[src/rtl/uart_alici_gelismis_pkg.sv]
// uart_alici_gelismis_pkg
//   Shared definitions for the UART receiver: FSM state encoding, parity mode
//   codes, the default (fastest) divisor and the 3-sample majority helper.
package uart_alici_gelismis_pkg;

  typedef enum logic [2:0] {
    ALICI_BOSTA,
    ALICI_BASLA,
    ALICI_VERI,
    ALICI_ESLIK,
    ALICI_DUR1,
    ALICI_DUR2,
    ALICI_BEKLE
  } alici_durum_t;

  // eslik_mod codes; 2'b00 and 2'b11 both mean "no parity bit"
  localparam logic [1:0] ESLIK_CIFT = 2'b01;
  localparam logic [1:0] ESLIK_TEK  = 2'b10;

  // Divisor value that yields one oversample tick per clock
  localparam int FAST_UART_BOLEN = 0;

  function automatic logic cogunluk(input logic a, input logic b, input logic c);
    return (a & b) | (a & c) | (b & c);
  endfunction

endpackage

[src/rtl/uart_alici_fifo.sv]
// uart_alici_fifo
//   Synchronous FIFO holding received words with their error flags.
//   Only instantiated when UART_ALICI_FIFO_EN is defined.
// Ports
//   clk_g, rst_g : clock, asynchronous active-high reset
//   push, din    : write request / data (ignored when full and not popping)
//   pop          : read request (ignored when empty)
//   dout         : head entry
//   full, empty  : occupancy status
module uart_alici_fifo #(
  parameter int W        = 11,
  parameter int DERINLIK = 4
) (
  input  logic         clk_g,
  input  logic         rst_g,
  input  logic         push,
  input  logic         pop,
  input  logic [W-1:0] din,
  output logic [W-1:0] dout,
  output logic         full,
  output logic         empty
);
  localparam int AW = $clog2(DERINLIK);

  logic [W-1:0]  mem [DERINLIK];
  logic [AW-1:0] wr_ptr;
  logic [AW-1:0] rd_ptr;
  logic [AW:0]   sayac;
  logic          push_ok;
  logic          pop_ok;

  assign empty   = (sayac == '0);
  assign full    = (sayac == (AW+1)'(DERINLIK));
  assign pop_ok  = pop & ~empty;
  // a simultaneous pop frees the slot the push needs
  assign push_ok = push & (~full | pop_ok);

  always_ff @(posedge clk_g or posedge rst_g) begin
    if (rst_g) begin
      wr_ptr <= '0;
      rd_ptr <= '0;
      sayac  <= '0;
    end else begin
      if (push_ok) wr_ptr <= wr_ptr + 1'b1;
      if (pop_ok)  rd_ptr <= rd_ptr + 1'b1;
      case ({push_ok, pop_ok})
        2'b10:   sayac <= sayac + 1'b1;
        2'b01:   sayac <= sayac - 1'b1;
        default: sayac <= sayac;
      endcase
    end
  end

  always_ff @(posedge clk_g) begin
    if (push_ok) mem[wr_ptr] <= din;
  end

  assign dout = mem[rd_ptr];

endmodule

[src/rtl/uart_alici_gelismis.sv]
// uart_alici_gelismis
//   UART receiver: 2-FF RX synchroniser, runtime baud divisor, ORNEK-times
//   oversampling with 3-sample majority, 5..9 data bits, optional parity,
//   1 or 2 stop bits, parity/framing/break/overrun reporting and a
//   valid/ready output handshake.
//   Build option: define UART_ALICI_FIFO_EN to replace the single holding
//   register with a FIFO_DERINLIK-entry FIFO (uart_alici_fifo).
// Ports
//   clk_g, rst_g   : clock, asynchronous active-high reset
//   RX             : serial line (idle high, asynchronous)
//   bolen          : tick divisor, baud = f_clk/((bolen+1)*ORNEK)
//   eslik_mod      : 01 even, 10 odd, 00/11 no parity
//   dur_iki        : 1 = two stop bits
//   al_veri        : received word, LSB first on the line
//   al_gecerli     : word and flags valid, held until al_hazir
//   al_hazir       : consumer ready
//   eslik_hata, cerceve_hata, kesme : flags of the presented word
//   tasma          : one-cycle pulse when a completed frame is dropped
module uart_alici_gelismis
  import uart_alici_gelismis_pkg::*;
#(
  parameter int VERI_BIT      = 8,
  parameter int ORNEK         = 16,
  parameter int BOLEN_W       = 16,
  parameter int FIFO_DERINLIK = 4
) (
  input  logic                clk_g,
  input  logic                rst_g,
  input  logic                RX,
  input  logic [BOLEN_W-1:0]  bolen,
  input  logic [1:0]          eslik_mod,
  input  logic                dur_iki,
  output logic [VERI_BIT-1:0] al_veri,
  output logic                al_gecerli,
  input  logic                al_hazir,
  output logic                eslik_hata,
  output logic                cerceve_hata,
  output logic                kesme,
  output logic                tasma
);
  localparam int SW = $clog2(ORNEK);
  localparam int KW = VERI_BIT + 3;
  localparam logic [SW-1:0] ORNEK_A   = SW'(ORNEK / 2 - 1);
  localparam logic [SW-1:0] ORNEK_B   = SW'(ORNEK / 2);
  localparam logic [SW-1:0] ORNEK_C   = SW'(ORNEK / 2 + 1);
  localparam logic [SW-1:0] ORNEK_SON = SW'(ORNEK - 1);

  if (VERI_BIT < 5 || VERI_BIT > 9 || ORNEK < 8 || (ORNEK % 2) != 0 ||
      FIFO_DERINLIK < 2 || (FIFO_DERINLIK & (FIFO_DERINLIK - 1)) != 0) begin : g_param_hata
    $error("uart_alici_gelismis: unsupported parameter combination");
  end

  alici_durum_t         durum, durum_n;
  logic                 rx_s1, rx_s2, rx_sync;
  logic [BOLEN_W-1:0]   tick_say, bolen_l;
  logic [SW-1:0]        ornek_say;
  logic [2:0]           orn;
  logic [VERI_BIT-1:0]  veri_kay;
  logic [3:0]           bit_say;
  logic [1:0]           eslik_l;
  logic                 dur_iki_l, eslik_bit, cerceve_acc;
  logic                 tick, karar_an, orta_son, bit_deger, dur_deger;
  logic                 baslat, veri_kaydir, eslik_al, dur_al, tamamla;
  logic                 eslik_kul, beklenen_eslik, cerceve_n, eslik_hata_n, kesme_n;
  logic                 yaz;
  logic [KW-1:0]        yaz_kayit, bas;
  logic                 gecerli, dolu, pop, yukle;

  always_ff @(posedge clk_g or posedge rst_g) begin
    if (rst_g) begin
      rx_s1 <= 1'b1;
      rx_s2 <= 1'b1;
    end else begin
      rx_s1 <= RX;
      rx_s2 <= rx_s1;
    end
  end
  assign rx_sync = rx_s2;

  assign tick      = (durum != ALICI_BOSTA) && (tick_say == bolen_l);
  assign karar_an  = tick && (ornek_say == ORNEK_SON);
  assign orta_son  = tick && (ornek_say == ORNEK_C);
  assign bit_deger = cogunluk(orn[0], orn[1], orn[2]);
  // the last stop bit is decided on its third sample, before it is registered
  assign dur_deger = cogunluk(orn[0], orn[1], rx_sync);

  assign eslik_kul      = (eslik_l == ESLIK_CIFT) || (eslik_l == ESLIK_TEK);
  assign beklenen_eslik = (eslik_l == ESLIK_CIFT) ? ^veri_kay : ~^veri_kay;
  assign cerceve_n      = cerceve_acc | ~dur_deger;
  assign eslik_hata_n   = eslik_kul & (eslik_bit != beklenen_eslik);
  assign kesme_n        = (veri_kay == '0) & ~(eslik_kul & eslik_bit) & cerceve_n;

  always_ff @(posedge clk_g or posedge rst_g) begin
    if (rst_g) durum <= ALICI_BOSTA;
    else       durum <= durum_n;
  end

  always_comb begin
    durum_n     = durum;
    baslat      = 1'b0;
    veri_kaydir = 1'b0;
    eslik_al    = 1'b0;
    dur_al      = 1'b0;
    tamamla     = 1'b0;
    case (durum)
      ALICI_BOSTA: if (!rx_sync) begin
        durum_n = ALICI_BASLA;
        baslat  = 1'b1;
      end
      ALICI_BASLA: if (karar_an) durum_n = bit_deger ? ALICI_BOSTA : ALICI_VERI;
      ALICI_VERI: if (karar_an) begin
        veri_kaydir = 1'b1;
        if (bit_say == 4'(VERI_BIT - 1)) durum_n = eslik_kul ? ALICI_ESLIK : ALICI_DUR1;
      end
      ALICI_ESLIK: if (karar_an) begin
        eslik_al = 1'b1;
        durum_n  = ALICI_DUR1;
      end
      ALICI_DUR1: begin
        if (dur_iki_l) begin
          if (karar_an) begin
            dur_al  = 1'b1;
            durum_n = ALICI_DUR2;
          end
        end else if (orta_son) begin
          tamamla = 1'b1;
          durum_n = (kesme_n || !rx_sync) ? ALICI_BEKLE : ALICI_BOSTA;
        end
      end
      ALICI_DUR2: if (orta_son) begin
        tamamla = 1'b1;
        durum_n = (kesme_n || !rx_sync) ? ALICI_BEKLE : ALICI_BOSTA;
      end
      ALICI_BEKLE: if (rx_sync) durum_n = ALICI_BOSTA;
      default: durum_n = ALICI_BOSTA;
    endcase
  end

  always_ff @(posedge clk_g or posedge rst_g) begin
    if (rst_g) begin
      tick_say    <= '0;
      ornek_say   <= '0;
      orn         <= 3'b111;
      veri_kay    <= '0;
      bit_say     <= '0;
      eslik_bit   <= 1'b0;
      cerceve_acc <= 1'b0;
      bolen_l     <= BOLEN_W'(FAST_UART_BOLEN);
      eslik_l     <= '0;
      dur_iki_l   <= 1'b0;
    end else begin
      if (durum == ALICI_BOSTA) begin
        tick_say  <= '0;
        ornek_say <= '0;
      end else if (tick) begin
        tick_say  <= '0;
        ornek_say <= (ornek_say == ORNEK_SON) ? '0 : ornek_say + 1'b1;
      end else begin
        tick_say  <= tick_say + 1'b1;
      end
      if (tick && ornek_say == ORNEK_A) orn[0] <= rx_sync;
      if (tick && ornek_say == ORNEK_B) orn[1] <= rx_sync;
      if (tick && ornek_say == ORNEK_C) orn[2] <= rx_sync;
      if (baslat) begin
        bolen_l     <= bolen;
        eslik_l     <= eslik_mod;
        dur_iki_l   <= dur_iki;
        bit_say     <= '0;
        eslik_bit   <= 1'b0;
        cerceve_acc <= 1'b0;
      end
      if (veri_kaydir) begin
        veri_kay <= {bit_deger, veri_kay[VERI_BIT-1:1]};
        bit_say  <= bit_say + 1'b1;
      end
      if (eslik_al) eslik_bit <= bit_deger;
      if (dur_al && !bit_deger) cerceve_acc <= 1'b1;
    end
  end

  // completed frame is staged one cycle before it reaches storage
  always_ff @(posedge clk_g or posedge rst_g) begin
    if (rst_g) begin
      yaz       <= 1'b0;
      yaz_kayit <= '0;
    end else begin
      yaz <= tamamla;
      if (tamamla) yaz_kayit <= {kesme_n, cerceve_n, eslik_hata_n, veri_kay};
    end
  end

  assign pop   = gecerli & al_hazir;
  assign yukle = yaz & (~dolu | pop);

`ifdef UART_ALICI_FIFO_EN
  logic bos;
  uart_alici_fifo #(.W(KW), .DERINLIK(FIFO_DERINLIK)) u_fifo (
    .clk_g (clk_g),
    .rst_g (rst_g),
    .push  (yukle),
    .pop   (pop),
    .din   (yaz_kayit),
    .dout  (bas),
    .full  (dolu),
    .empty (bos)
  );
  assign gecerli = ~bos;
`else
  logic [KW-1:0] tut;
  logic          tut_dolu;
  always_ff @(posedge clk_g or posedge rst_g) begin
    if (rst_g) begin
      tut      <= '0;
      tut_dolu <= 1'b0;
    end else if (yukle) begin
      tut      <= yaz_kayit;
      tut_dolu <= 1'b1;
    end else if (pop) begin
      tut_dolu <= 1'b0;
    end
  end
  assign bas     = tut;
  assign dolu    = tut_dolu;
  assign gecerli = tut_dolu;
`endif

  always_ff @(posedge clk_g or posedge rst_g) begin
    if (rst_g) tasma <= 1'b0;
    else       tasma <= yaz & dolu & ~pop;
  end

  assign al_gecerli = gecerli;
  assign {kesme, cerceve_hata, eslik_hata, al_veri} = gecerli ? bas : '0;

endmodule
[config.mk]
export PLATFORM = ihp-sg13g2
export DESIGN_NAME = uart_alici_gelismis
export DESIGN_NICKNAME = d
export VERILOG_FILES = /design/src/rtl/uart_alici_gelismis_pkg.sv /design/src/rtl/uart_alici_fifo.sv /design/src/rtl/uart_alici_gelismis.sv
export SDC_FILE = /design/constraint.sdc
export NUM_CORES = 1
export LEC_CHECK = 0
export ABC_CLOCK_PERIOD_IN_PS = 2330
export BUFFER_PORTS_ARGS = -buffer_cell sg13g2_buf_2
export CORE_MARGIN = 20
export CORE_UTILIZATION = 30
export DETAILED_ROUTE_END_ITERATION = 7
export GPL_TIMING_DRIVEN = 0
export SLEW_MARGIN = 20
export SYNTH_ARGS = -nofsm -noshare
export SYNTH_HDL_FRONTEND = slang
export SYNTH_SLANG_ARGS = --single-unit
[constraint.sdc]
create_clock -name clk_g -period 2.33 [get_ports clk_g]
set_input_delay 0.233 -clock clk_g [delete_from_list [all_inputs] [get_ports clk_g]]
set_output_delay 0.233 -clock clk_g [all_outputs]
set_load 0.01 [all_outputs]
==> flow_metrics.env, run 1 <==
export IMPL_status="finished, violations left"
export IMPL_violations="fanout limit"
export IMPL_ioPinCount=36
export IMPL_crit_type="reg2reg"
export IMPL_grt_pass1_wl_mm=19.4
export IMPL_path_max_fanout=8
export IMPL_start_util=0.308
export IMPL_cellPowerDensity_nw_per_um2=490
export IMPL_rsz0062_at_grt="false"
export IMPL_n_tap_cell=0
export IMPL_peakVddDrop_v=0.00832
export IMPL_busiest_layer="Metal2"
export IMPL_cts_path_max_buffers=2
export IMPL_cts_setup_buffers=0
export IMPL_gr_usage_metal4=0.000681
export IMPL_grtUsageTotal=0.0435
export IMPL_p_sw_frac=0.180
export IMPL_worstPathRequired_ps=2510
export IMPL_synth_area_per_cell_sq_um=20.7
export IMPL_holdBufCountCts=0
export IMPL_drt_iter0_drc=113
export IMPL_h_tree_depth=4
export IMPL_p_leak_uw=1.04
export IMPL_die_w_microns=199
export IMPL_p_sw_uw=782
export IMPL_max_stage_delay_ps=350
export IMPL_grt_max_degree=17
export IMPL_hpwl_mm=9.34
export IMPL_core_sq_um=24500
export IMPL_cp_slowest_cell="nor4_2"
export IMPL_die_area_sq_um=39500
export IMPL_path_cells="xnor2_1 > nand4_1 > nor4_2 > and4_1 > buf_8 > buf_16 > buf_1 > mux2_1"
export IMPL_via_count=2757
export IMPL_cts_root_buf="buf_8"
export IMPL_finalWirelength_mm=12.2
export IMPL_maxCapViolCount=0
export IMPL_worst_pin_slew_ps=311
export IMPL_synth_ff_latch_count=86
export IMPL_setup_tns_final_ps=0
export IMPL_layout_common_cells="dfrbpq_1 (86), mux2_1 (52), buf_2 (37)"
export IMPL_slew_headroom=0.876
export IMPL_viasPerCell=6.07
export IMPL_synthToLayoutAreaGrowth_pct=17.4
export IMPL_setup_viol=0
export IMPL_yosysWarnings=1
export IMPL_die_h_microns=199
export IMPL_grt_pass1_vias=2890
export IMPL_portBuffers=35
export IMPL_final_common_cell="dfrbpq_1"
export IMPL_grt_overflow=0
export IMPL_syn_nets=388
export IMPL_antenna_found_initial=0
export IMPL_fin_ws_ps=447
export IMPL_holdCritStartpoint="RX"
export IMPL_drc_errors=0
export IMPL_clock_power_share=0.349
export IMPL_startpoint="tick_say[1]"
export IMPL_hold_viol=0
export IMPL_num_nets_final=469
export IMPL_r2r_start="tick_say[1]"
export IMPL_p_int_uw=3560
export IMPL_finalCritPeriodShare=0.808
export IMPL_wl_per_cell_microns=27.0
export IMPL_cts_buffers=17
export IMPL_end_kind="flop"
export IMPL_cts_sinks=86
export IMPL_drive_gt1_frac=0.145
export IMPL_synth_distinct_cells=30
export IMPL_place_congestion=0.489
export IMPL_hold_path_class="in2reg"
export IMPL_diodes=0
export IMPL_fin_util=0.361
export IMPL_drv_fanout=1
export IMPL_dp_slack_ps=427
export IMPL_power_frac_seq=0.551
export IMPL_ys_seq_area_frac=0.558
export IMPL_finalClockSkew_ps=9.38
export IMPL_cts_tree="built"
export IMPL_clock_fmax_mhz=531
export IMPL_slew_viol_final=0
export IMPL_gr_usage_metal2=0.112
export IMPL_clk_pin_slew_ps=30
export IMPL_finalCriticalPeriod_ps=1880
export IMPL_clk_latency_ps=300
export IMPL_grt_util_metal3=0.0667
export IMPL_syn_inst=365
export IMPL_std_cell_rows=41
export IMPL_cp_start_kind="flop"
export IMPL_worstPathBufferInverterCount=3
export IMPL_cp_top_family="simple AND/OR/NAND/NOR gates"
export IMPL_cp_arrival_ps=2060
export IMPL_p_comb_frac=0.100
export IMPL_detail_route_antenna_nets=0
export IMPL_drt_pass1_iter_count=4
export IMPL_post_cts_resized=0
export IMPL_synthesis_area_sq_um=7560
-- kinds of logic after synthesis --
family | count (synthesis) | synth area share
flops | 86 | 0.558
simple gates | 124 | 0.149
compound gates | 30 | 0.0389
buf+inv | 27 | 0.0396
mux | 54 | 0.130
xor+xnor | 44 | 0.0845
-- path summary, 6_finish.rpt --
kind / to / slack, ps / depth (start not counted)
min reg2reg: rx_s2 / 190 / 0
min in group asynchronous: yaz_kayit[8] / 310 / 3
min: rx_s1 / 60 / 2
max reg2reg: yaz_kayit[0] / 450 / 8
max: yaz_kayit[0] / 450 / 8
max in group asynchronous: tick_say[6] / 1200 / 6
-- cell type report --
class / instances / area [sq um]
Sequential cell: 86 / 4210
Fill cell: 1504 / 15700
Multi-Input combinational cell: 252 / 3040
Timing Repair Buffer: 62 / 513
Buffer: 14 / 229
Clock buffer: 17 / 749
Clock inverter: 10 / 54.4
Inverter: 13 / 70.8
-- per-layer routing --
metal	routed length, microns	vias to the layer above
Metal1	-	1489
Metal2	6800	1224
Metal3	5260	44
Metal4	183	0
Metal5	0	-
-- cell usage after synthesis --
library cell / number / area [sq um]
a21o_1: 3 / 38.1
a21oi_1: 7 / 63.5
a221oi_1: 1 / 14.5
a22oi_1: 3 / 32.5
and2_1: 17 / 154
and3_1: 1 / 12.7
and4_1: 5 / 72.6
buf_1: 6 / 43.5
buf_16: 2 / 90.7
buf_2: 2 / 18.1
buf_4: 2 / 29.0
buf_8: 2 / 47.2
dfrbpq_1: 86 / 4210
inv_1: 13 / 70.8
mux2_1: 52 / 943
mux2_2: 2 / 39.9
nand2_1: 18 / 131
nand2b_1: 7 / 63.5
nand3_1: 15 / 136
nand4_1: 8 / 87.1
nor2_1: 33 / 240
nor2b_1: 5 / 45.4
nor3_1: 5 / 45.4
nor3_2: 1 / 16.3
nor4_1: 3 / 32.7
nor4_2: 3 / 65.3
o21ai_1: 16 / 145
or2_1: 3 / 27.2
xnor2_1: 24 / 348
xor2_1: 20 / 290
-- per-stage QoR --
stage / area, sq um / cells / power, uW / hold WS (ps)
after CTS: 8870 / 454 / 4390 / 47.7
after detailed placement: 8070 / 427 / 2850 / 186
after global routing: 8870 / 454 / 4510 / 60.4
final: 8870 / 454 / 4340 / 56.1
after global placement: 7870 / 400 / 2830 / 190
after floorplan: 7560 / 365 / 2730 / 184
-- registers in the layout (all words and copies together), names as in the netlist --
signal / flops
eslik_l: 2
orn: 3
tick_say: 16
bas: 11
yaz_kayit: 11
tasma: 1
eslik_bit: 1
al_gecerli: 1
veri_kay: 8
yaz: 1
durum: 3
ornek_say: 4
bit_say: 4
bolen_l: 16
rx_s1: 1
rx_s2: 1
cerceve_acc: 1
dur_iki_l: 1
-- power groups by stage --
| stage | logic (uW) | registers (uW) | clock network [uW] |
|---|---|---|---|
| final | 433 | 2400 | 1520 |
| after global routing | 480 | 2420 | 1610 |
| after CTS | 437 | 2400 | 1550 |
| after detailed placement | 437 | 2410 | 0 |
| after global placement | 412 | 2420 | 0 |
| after floorplan | 345 | 2380 | 0 |
-- worst register-to-register path: stages (launching register included) --
cell	delay, ps
dfrbpq_1	230
xnor2_1	140
nand4_1	260
nor4_2	350
and4_1	240
buf_8	100
buf_16	70
buf_1	190
mux2_1	210
No activity file was read; power rests on OpenSTA's default activity.
==> run 2: changes to the inputs <==
--- a/config.mk
+++ b/config.mk
@@ -5,7 +5,7 @@
 export SDC_FILE = /design/constraint.sdc
 export NUM_CORES = 1
 export LEC_CHECK = 0
-export ABC_CLOCK_PERIOD_IN_PS = 2330
+export ABC_CLOCK_PERIOD_IN_PS = 1550
 export BUFFER_PORTS_ARGS = -buffer_cell sg13g2_buf_2
 export CORE_MARGIN = 20
 export CORE_UTILIZATION = 30
==> constraint.sdc (replaced) <==
create_clock -name clk_g -period 1.55 [get_ports clk_g]
set_input_delay 0.155 -clock clk_g [delete_from_list [all_inputs] [get_ports clk_g]]
set_output_delay 0.155 -clock clk_g [all_outputs]
set_load 0.01 [all_outputs]
==> flow_metrics.env, run 2 (synthesis results as in run 1) <==
export IMPL_status="finished, violations left"
export IMPL_violations="fanout limit"
export IMPL_grt_util_metal3=0.0711
export IMPL_hold_viol=0
export IMPL_cts_path_max_buffers=2
export IMPL_viasPerCell=5.87
export IMPL_cts_sinks=86
export IMPL_detail_route_antenna_nets=0
export IMPL_finalClockSkew_ps=5.15
export IMPL_place_area_sq_um=8070
export IMPL_portBuffers=35
export IMPL_power_uw=6600
export IMPL_die_w_microns=199
export IMPL_diodes=0
export IMPL_drt_iter0_drc=111
export IMPL_core_sq_um=24500
export IMPL_seqCellArea_sq_um=4230
export IMPL_max_stage_delay_ps=220
export IMPL_antenna_found_initial=0
export IMPL_cellPowerDensity_nw_per_um2=714
export IMPL_grt_max_degree=17
export IMPL_hold_path_class="in2reg"
export IMPL_hpwl_mm=9.10
export IMPL_grt_pass1_wl_mm=19.5
export IMPL_finalWirelength_mm=12.3
export IMPL_place_congestion=0.482
export IMPL_fin_ws_ps=73.4
export IMPL_final_common_cell="dfrbpq_1"
export IMPL_cts_root_buf="buf_8"
export IMPL_cts_buffers=17
export IMPL_num_nets_final=499
export IMPL_n_tap_cell=0
export IMPL_gr_usage_metal4=0
export IMPL_multi_input_area_sq_um=3070
export IMPL_grt_pass1_vias=3037
export IMPL_cp_top_family="simple AND/OR/NAND/NOR gates"
export IMPL_std_cell_rows=41
export IMPL_biggestRegsByFlops="bolen_l x16, tick_say x16"
export IMPL_ioPinCount=36
export IMPL_clock_fmax_mhz=677
export IMPL_drc_errors=0
export IMPL_setup_tns_final_ps=0
export IMPL_drive_gt1_frac=0.194
export IMPL_grtUsageTotal=0.0433
export IMPL_path_max_fanout=3
export IMPL_cp_slowest_cell="nor4_2"
export IMPL_die_h_microns=199
export IMPL_worstPathBufferInverterCount=2
export IMPL_finalCritPeriodShare=0.953
export IMPL_cp_arrival_ps=1650
export IMPL_slew_viol_final=0
export IMPL_worstPathRequired_ps=1720
export IMPL_path_cells="xnor2_1 > nand4_1 > buf_2 > nor4_2 > buf_2 > nand3_1 > nor2_1 > mux2_1"
export IMPL_clk_pin_slew_ps=30
export IMPL_crit_type="reg2reg"
export IMPL_clk_latency_ps=290
export IMPL_cp_start_kind="flop"
export IMPL_n_fill_cell=1501
export IMPL_p_leak_uw=1.02
export IMPL_worst_pin_slew_ps=237
export IMPL_maxCapViolCount=0
export IMPL_wl_per_cell_microns=25.3
export IMPL_finalCriticalPeriod_ps=1480
export IMPL_start_util=0.308
export IMPL_cp_common_cell="buf_2"
export IMPL_die_area_sq_um=39500
export IMPL_busiest_layer="Metal2"
export IMPL_grt_overflow=0
export IMPL_gr_usage_metal2=0.106
export IMPL_dp_slack_ps=-306
export IMPL_via_count=2842
export IMPL_rsz0062_at_grt="true"
export IMPL_setup_viol=0
export IMPL_peakVddDrop_v=0.00879
export IMPL_slew_headroom=0.906
export IMPL_synthToLayoutAreaGrowth_pct=22.2
export IMPL_layout_common_cells="dfrbpq_1 (76), buf_1 (53), mux2_1 (52)"
export IMPL_h_tree_depth=4
export IMPL_drt_pass1_iter_count=4
export IMPL_cts_tree="built"
export IMPL_design_area_sq_um=9230
export IMPL_drv_fanout=1
export IMPL_end_kind="flop"
-- run 2: changes by cell type in the layout (fill, tap and decap cells not counted), sizes merged --
cell,change
buf,+29
dlygate4sd3,+1
-- run 2: stage by stage --
| stage | hold WS [ps] | utilization | cells |
|---|---|---|---|
| final | 51.4 | 0.376 | 484 |
| after global routing | 30.6 | 0.376 | 484 |
| after CTS | 31.6 | 0.368 | 471 |
| after detailed placement | 188 | 0.329 | 427 |
| after global placement | 189 | 0.321 | 400 |
| after floorplan | 184 | - | 365 |
-- run 2: path summary, 6_finish.rpt --
kind | start | endpoint | slack (ps) | depth (start not counted)
worst max-delay path | tick_say[12] | ornek_say[3] | 70 | 8
worst min-delay path | bolen[3] | bolen_l[3] | 50 | 2
worst max register to register | tick_say[12] | ornek_say[3] | 70 | 8
worst min register to register | rx_s1 | rx_s2 | 200 | 0
max in group asynchronous | rst_g | tick_say[14] | 640 | 6
min in group asynchronous | rst_g | tick_say[13] | 360 | 4
-- run 2: report_power, final --
part           total, uW  switching (uW)  internal (uW)
clock network       2260             692           1560
registers           3610             160           3450
logic                735             322            412
total               6600            1170           5420
-- run 2: final cells by class --
cell class	count	share of cell area
flip-flops and latches	86	0.458
multi-input cells	252	0.333
repair buffers	93	0.0941
clock buffers	17	0.0812
plain buffers	13	0.0198
inverters	13	0.00786
clock inverters	10	0.00590
-- run 2: per-layer routing --
metal	vias up	wire length (microns)
Metal1	1548	-
Metal2	1245	6600
Metal3	49	5390
Metal4	0	268
Metal5	-	0
-- run 2: what timing repair did --
item / in CTS / in global routing
gates cloned: 0 / 0
setup endpoints to repair: 43 / 49
hold buffers: 1 / 0
endpoints found under the hold margin: 1 / 0
gates resized for setup: 9 / 28
pin swaps: 9 / 16
setup buffers: 16 / 16
==> run 3: changes to the inputs <==
==> constraint.sdc (replaced) <==
create_clock -name clk_g -period 1.55 [get_ports clk_g]
set_input_delay 0.0775 -clock clk_g [delete_from_list [all_inputs] [get_ports clk_g]]
set_output_delay 0.0775 -clock clk_g [all_outputs]
set_load 0.01 [all_outputs]
==> flow_metrics.env, run 3 (synthesis results as in run 1) <==
export IMPL_status="finished, violations left"
export IMPL_violations="fanout limit"
export IMPL_clk_pin_slew_ps=30
export IMPL_cts_path_max_buffers=2
export IMPL_finalCriticalPeriod_ps=1490
export IMPL_end_kind="flop"
export IMPL_via_count=2904
export IMPL_diodes=0
export IMPL_path_max_fanout=5
export IMPL_viasPerCell=5.76
export IMPL_grt_max_degree=17
export IMPL_drt_pass1_iter_count=4
export IMPL_cts_root_buf="buf_8"
export IMPL_antenna_found_initial=0
export IMPL_finalClockSkew_ps=5.01
export IMPL_maxCapViolCount=0
export IMPL_start_util=0.308
export IMPL_drc_errors=0
export IMPL_detail_route_antenna_nets=0
export IMPL_crit_type="reg2reg"
export IMPL_wl_metal2_mm=6.71
export IMPL_r2r_cells=8
export IMPL_busiest_layer="Metal2"
export IMPL_dp_cells=427
export IMPL_final_common_cell="dfrbpq_1"
export IMPL_std_cell_rows=41
export IMPL_cts_buffers=17
export IMPL_drv_fanout=1
export IMPL_design_area_sq_um=9560
export IMPL_gr_usage_metal4=0
export IMPL_finalCritPeriodShare=0.964
export IMPL_setup_viol=0
export IMPL_biggestRegsByFlops="bolen_l x16, tick_say x16"
export IMPL_hpwl_mm=9.10
export IMPL_finalWirelength_mm=12.4
export IMPL_hold_depth=0
export IMPL_wl_metal3_mm=5.39
export IMPL_drive_gt1_frac=0.187
export IMPL_cp_start_kind="flop"
export IMPL_die_w_microns=199
export IMPL_worst_pin_slew_ps=245
export IMPL_max_stage_delay_ps=200
export IMPL_whs_ps=196
export IMPL_grt_util_metal3=0.0712
export IMPL_cts_tree="built"
export IMPL_slew_headroom=0.902
export IMPL_holdCritStartpoint="rx_s1"
export IMPL_grtUsageTotal=0.0436
export IMPL_n_tap_cell=0
export IMPL_clock_fmax_mhz=669
export IMPL_rsz0062_at_grt="true"
export IMPL_layout_common_cells="dfrbpq_1 (76), buf_1 (53), mux2_1 (52)"
export IMPL_cp_slowest_cell="dfrbpq_1"
export IMPL_synthToLayoutAreaGrowth_pct=26.5
export IMPL_die_area_sq_um=39500
export IMPL_peakVddDrop_v=0.00879
export IMPL_ioPinCount=36
export IMPL_cellPowerDensity_nw_per_um2=693
export IMPL_grt_overflow=0
export IMPL_hold_viol=0
export IMPL_path_cells="xnor2_1 > nand4_1 > nor4_2 > buf_2 > buf_1 > nand3_1 > nor2_1 > mux2_1"
export IMPL_cts_sinks=86
export IMPL_cp_arrival_ps=1670
export IMPL_grt_pass1_vias=3122
export IMPL_stdcell_count=504
export IMPL_die_h_microns=199
export IMPL_drt_iter0_drc=110
export IMPL_metal4_length_microns=315
export IMPL_startpoint="tick_say[15]"
export IMPL_r2r_start="tick_say[15]"
export IMPL_slew_viol_final=0
export IMPL_clk_latency_ps=290
export IMPL_power_uw=6630
export IMPL_hold_path_class="reg2reg"
export IMPL_num_nets_final=519
export IMPL_p_leak_uw=1.01
export IMPL_grt_pass1_wl_mm=19.7
export IMPL_place_congestion=0.482
export IMPL_gr_usage_metal2=0.107
export IMPL_core_sq_um=24500
export IMPL_worstPathRequired_ps=1720
export IMPL_place_area_sq_um=8070
export IMPL_h_tree_depth=4
export IMPL_portBuffers=35
export IMPL_n_fill_cell=1478
export IMPL_wl_per_cell_microns=24.6
==> run 3: cell types whose count changed in the layout (fill, tap and decap cells not counted) <==
cell	delta
dlygate4sd3_1	+20
==> run 3: worst paths after layout <==
check,endpoint,slack (ps)
hold reg to reg,rx_s2,200
min in group asynchronous,tick_say[13],280
setup / recovery,ornek_say[3],60
setup reg to reg,ornek_say[3],60
max in group asynchronous,tick_say[14],710
hold / removal,rx_s2,200
==> run 3: critical path: cells and delay by family (launching register included) <==
family / cells / cell delay (ps)
and+or+nand+nor: 4 / 620
buffers and inverters: 2 / 270
DFF: 1 / 200
muxes: 1 / 180
xor gates and xnor gates: 1 / 100
==> run 3: stage by stage <==
step | setup WS [ps] | setup TNS [ps] | util
6_report | 56.0 | 0 | 0.389
5_1_grt | -32.3 | -175 | 0.389
4_1_cts | 2.98 | 0 | 0.381
3_5_place_dp | -306 | -6100 | 0.329
3_3_place_gp | -48.0 | -408 | 0.321
2_1_floorplan | 184 | 0 | -
==> run 3: metal layers <==
metal   up-vias  share of wire
Metal1     1584              -
Metal2     1265           0.54
Metal3       55           0.43
Metal4        0          0.025
Metal5        -              0
==> run 3: area by class of cell <==
| type | count | area, sq um | area share |
|---|---|---|---|
| Sequential cell | 86 | 4230 | 0.443 |
| Multi-Input combinational cell | 252 | 3070 | 0.322 |
| Timing Repair Buffer | 113 | 1200 | 0.125 |
| Clock buffer | 17 | 749 | 0.0784 |
| Buffer | 13 | 183 | 0.0192 |
| Inverter | 13 | 72.6 | 0.00759 |
| Clock inverter | 10 | 54.4 | 0.00569 |
==> run 3: where the power goes <==
group	switching [uW]	total (uW)	internal, uW
Clock	695	2260	1560
Combinational	324	763	439
Sequential	160	3610	3450
==> run 3: timing repair <==
action                                  CTS  global route
endpoints found under the setup margin   43            49
hold buffers                             21             0
hold endpoints to repair                 22             0
setup buffers                            16            16
pin swaps                                 9            16
resized for setup                         9            28
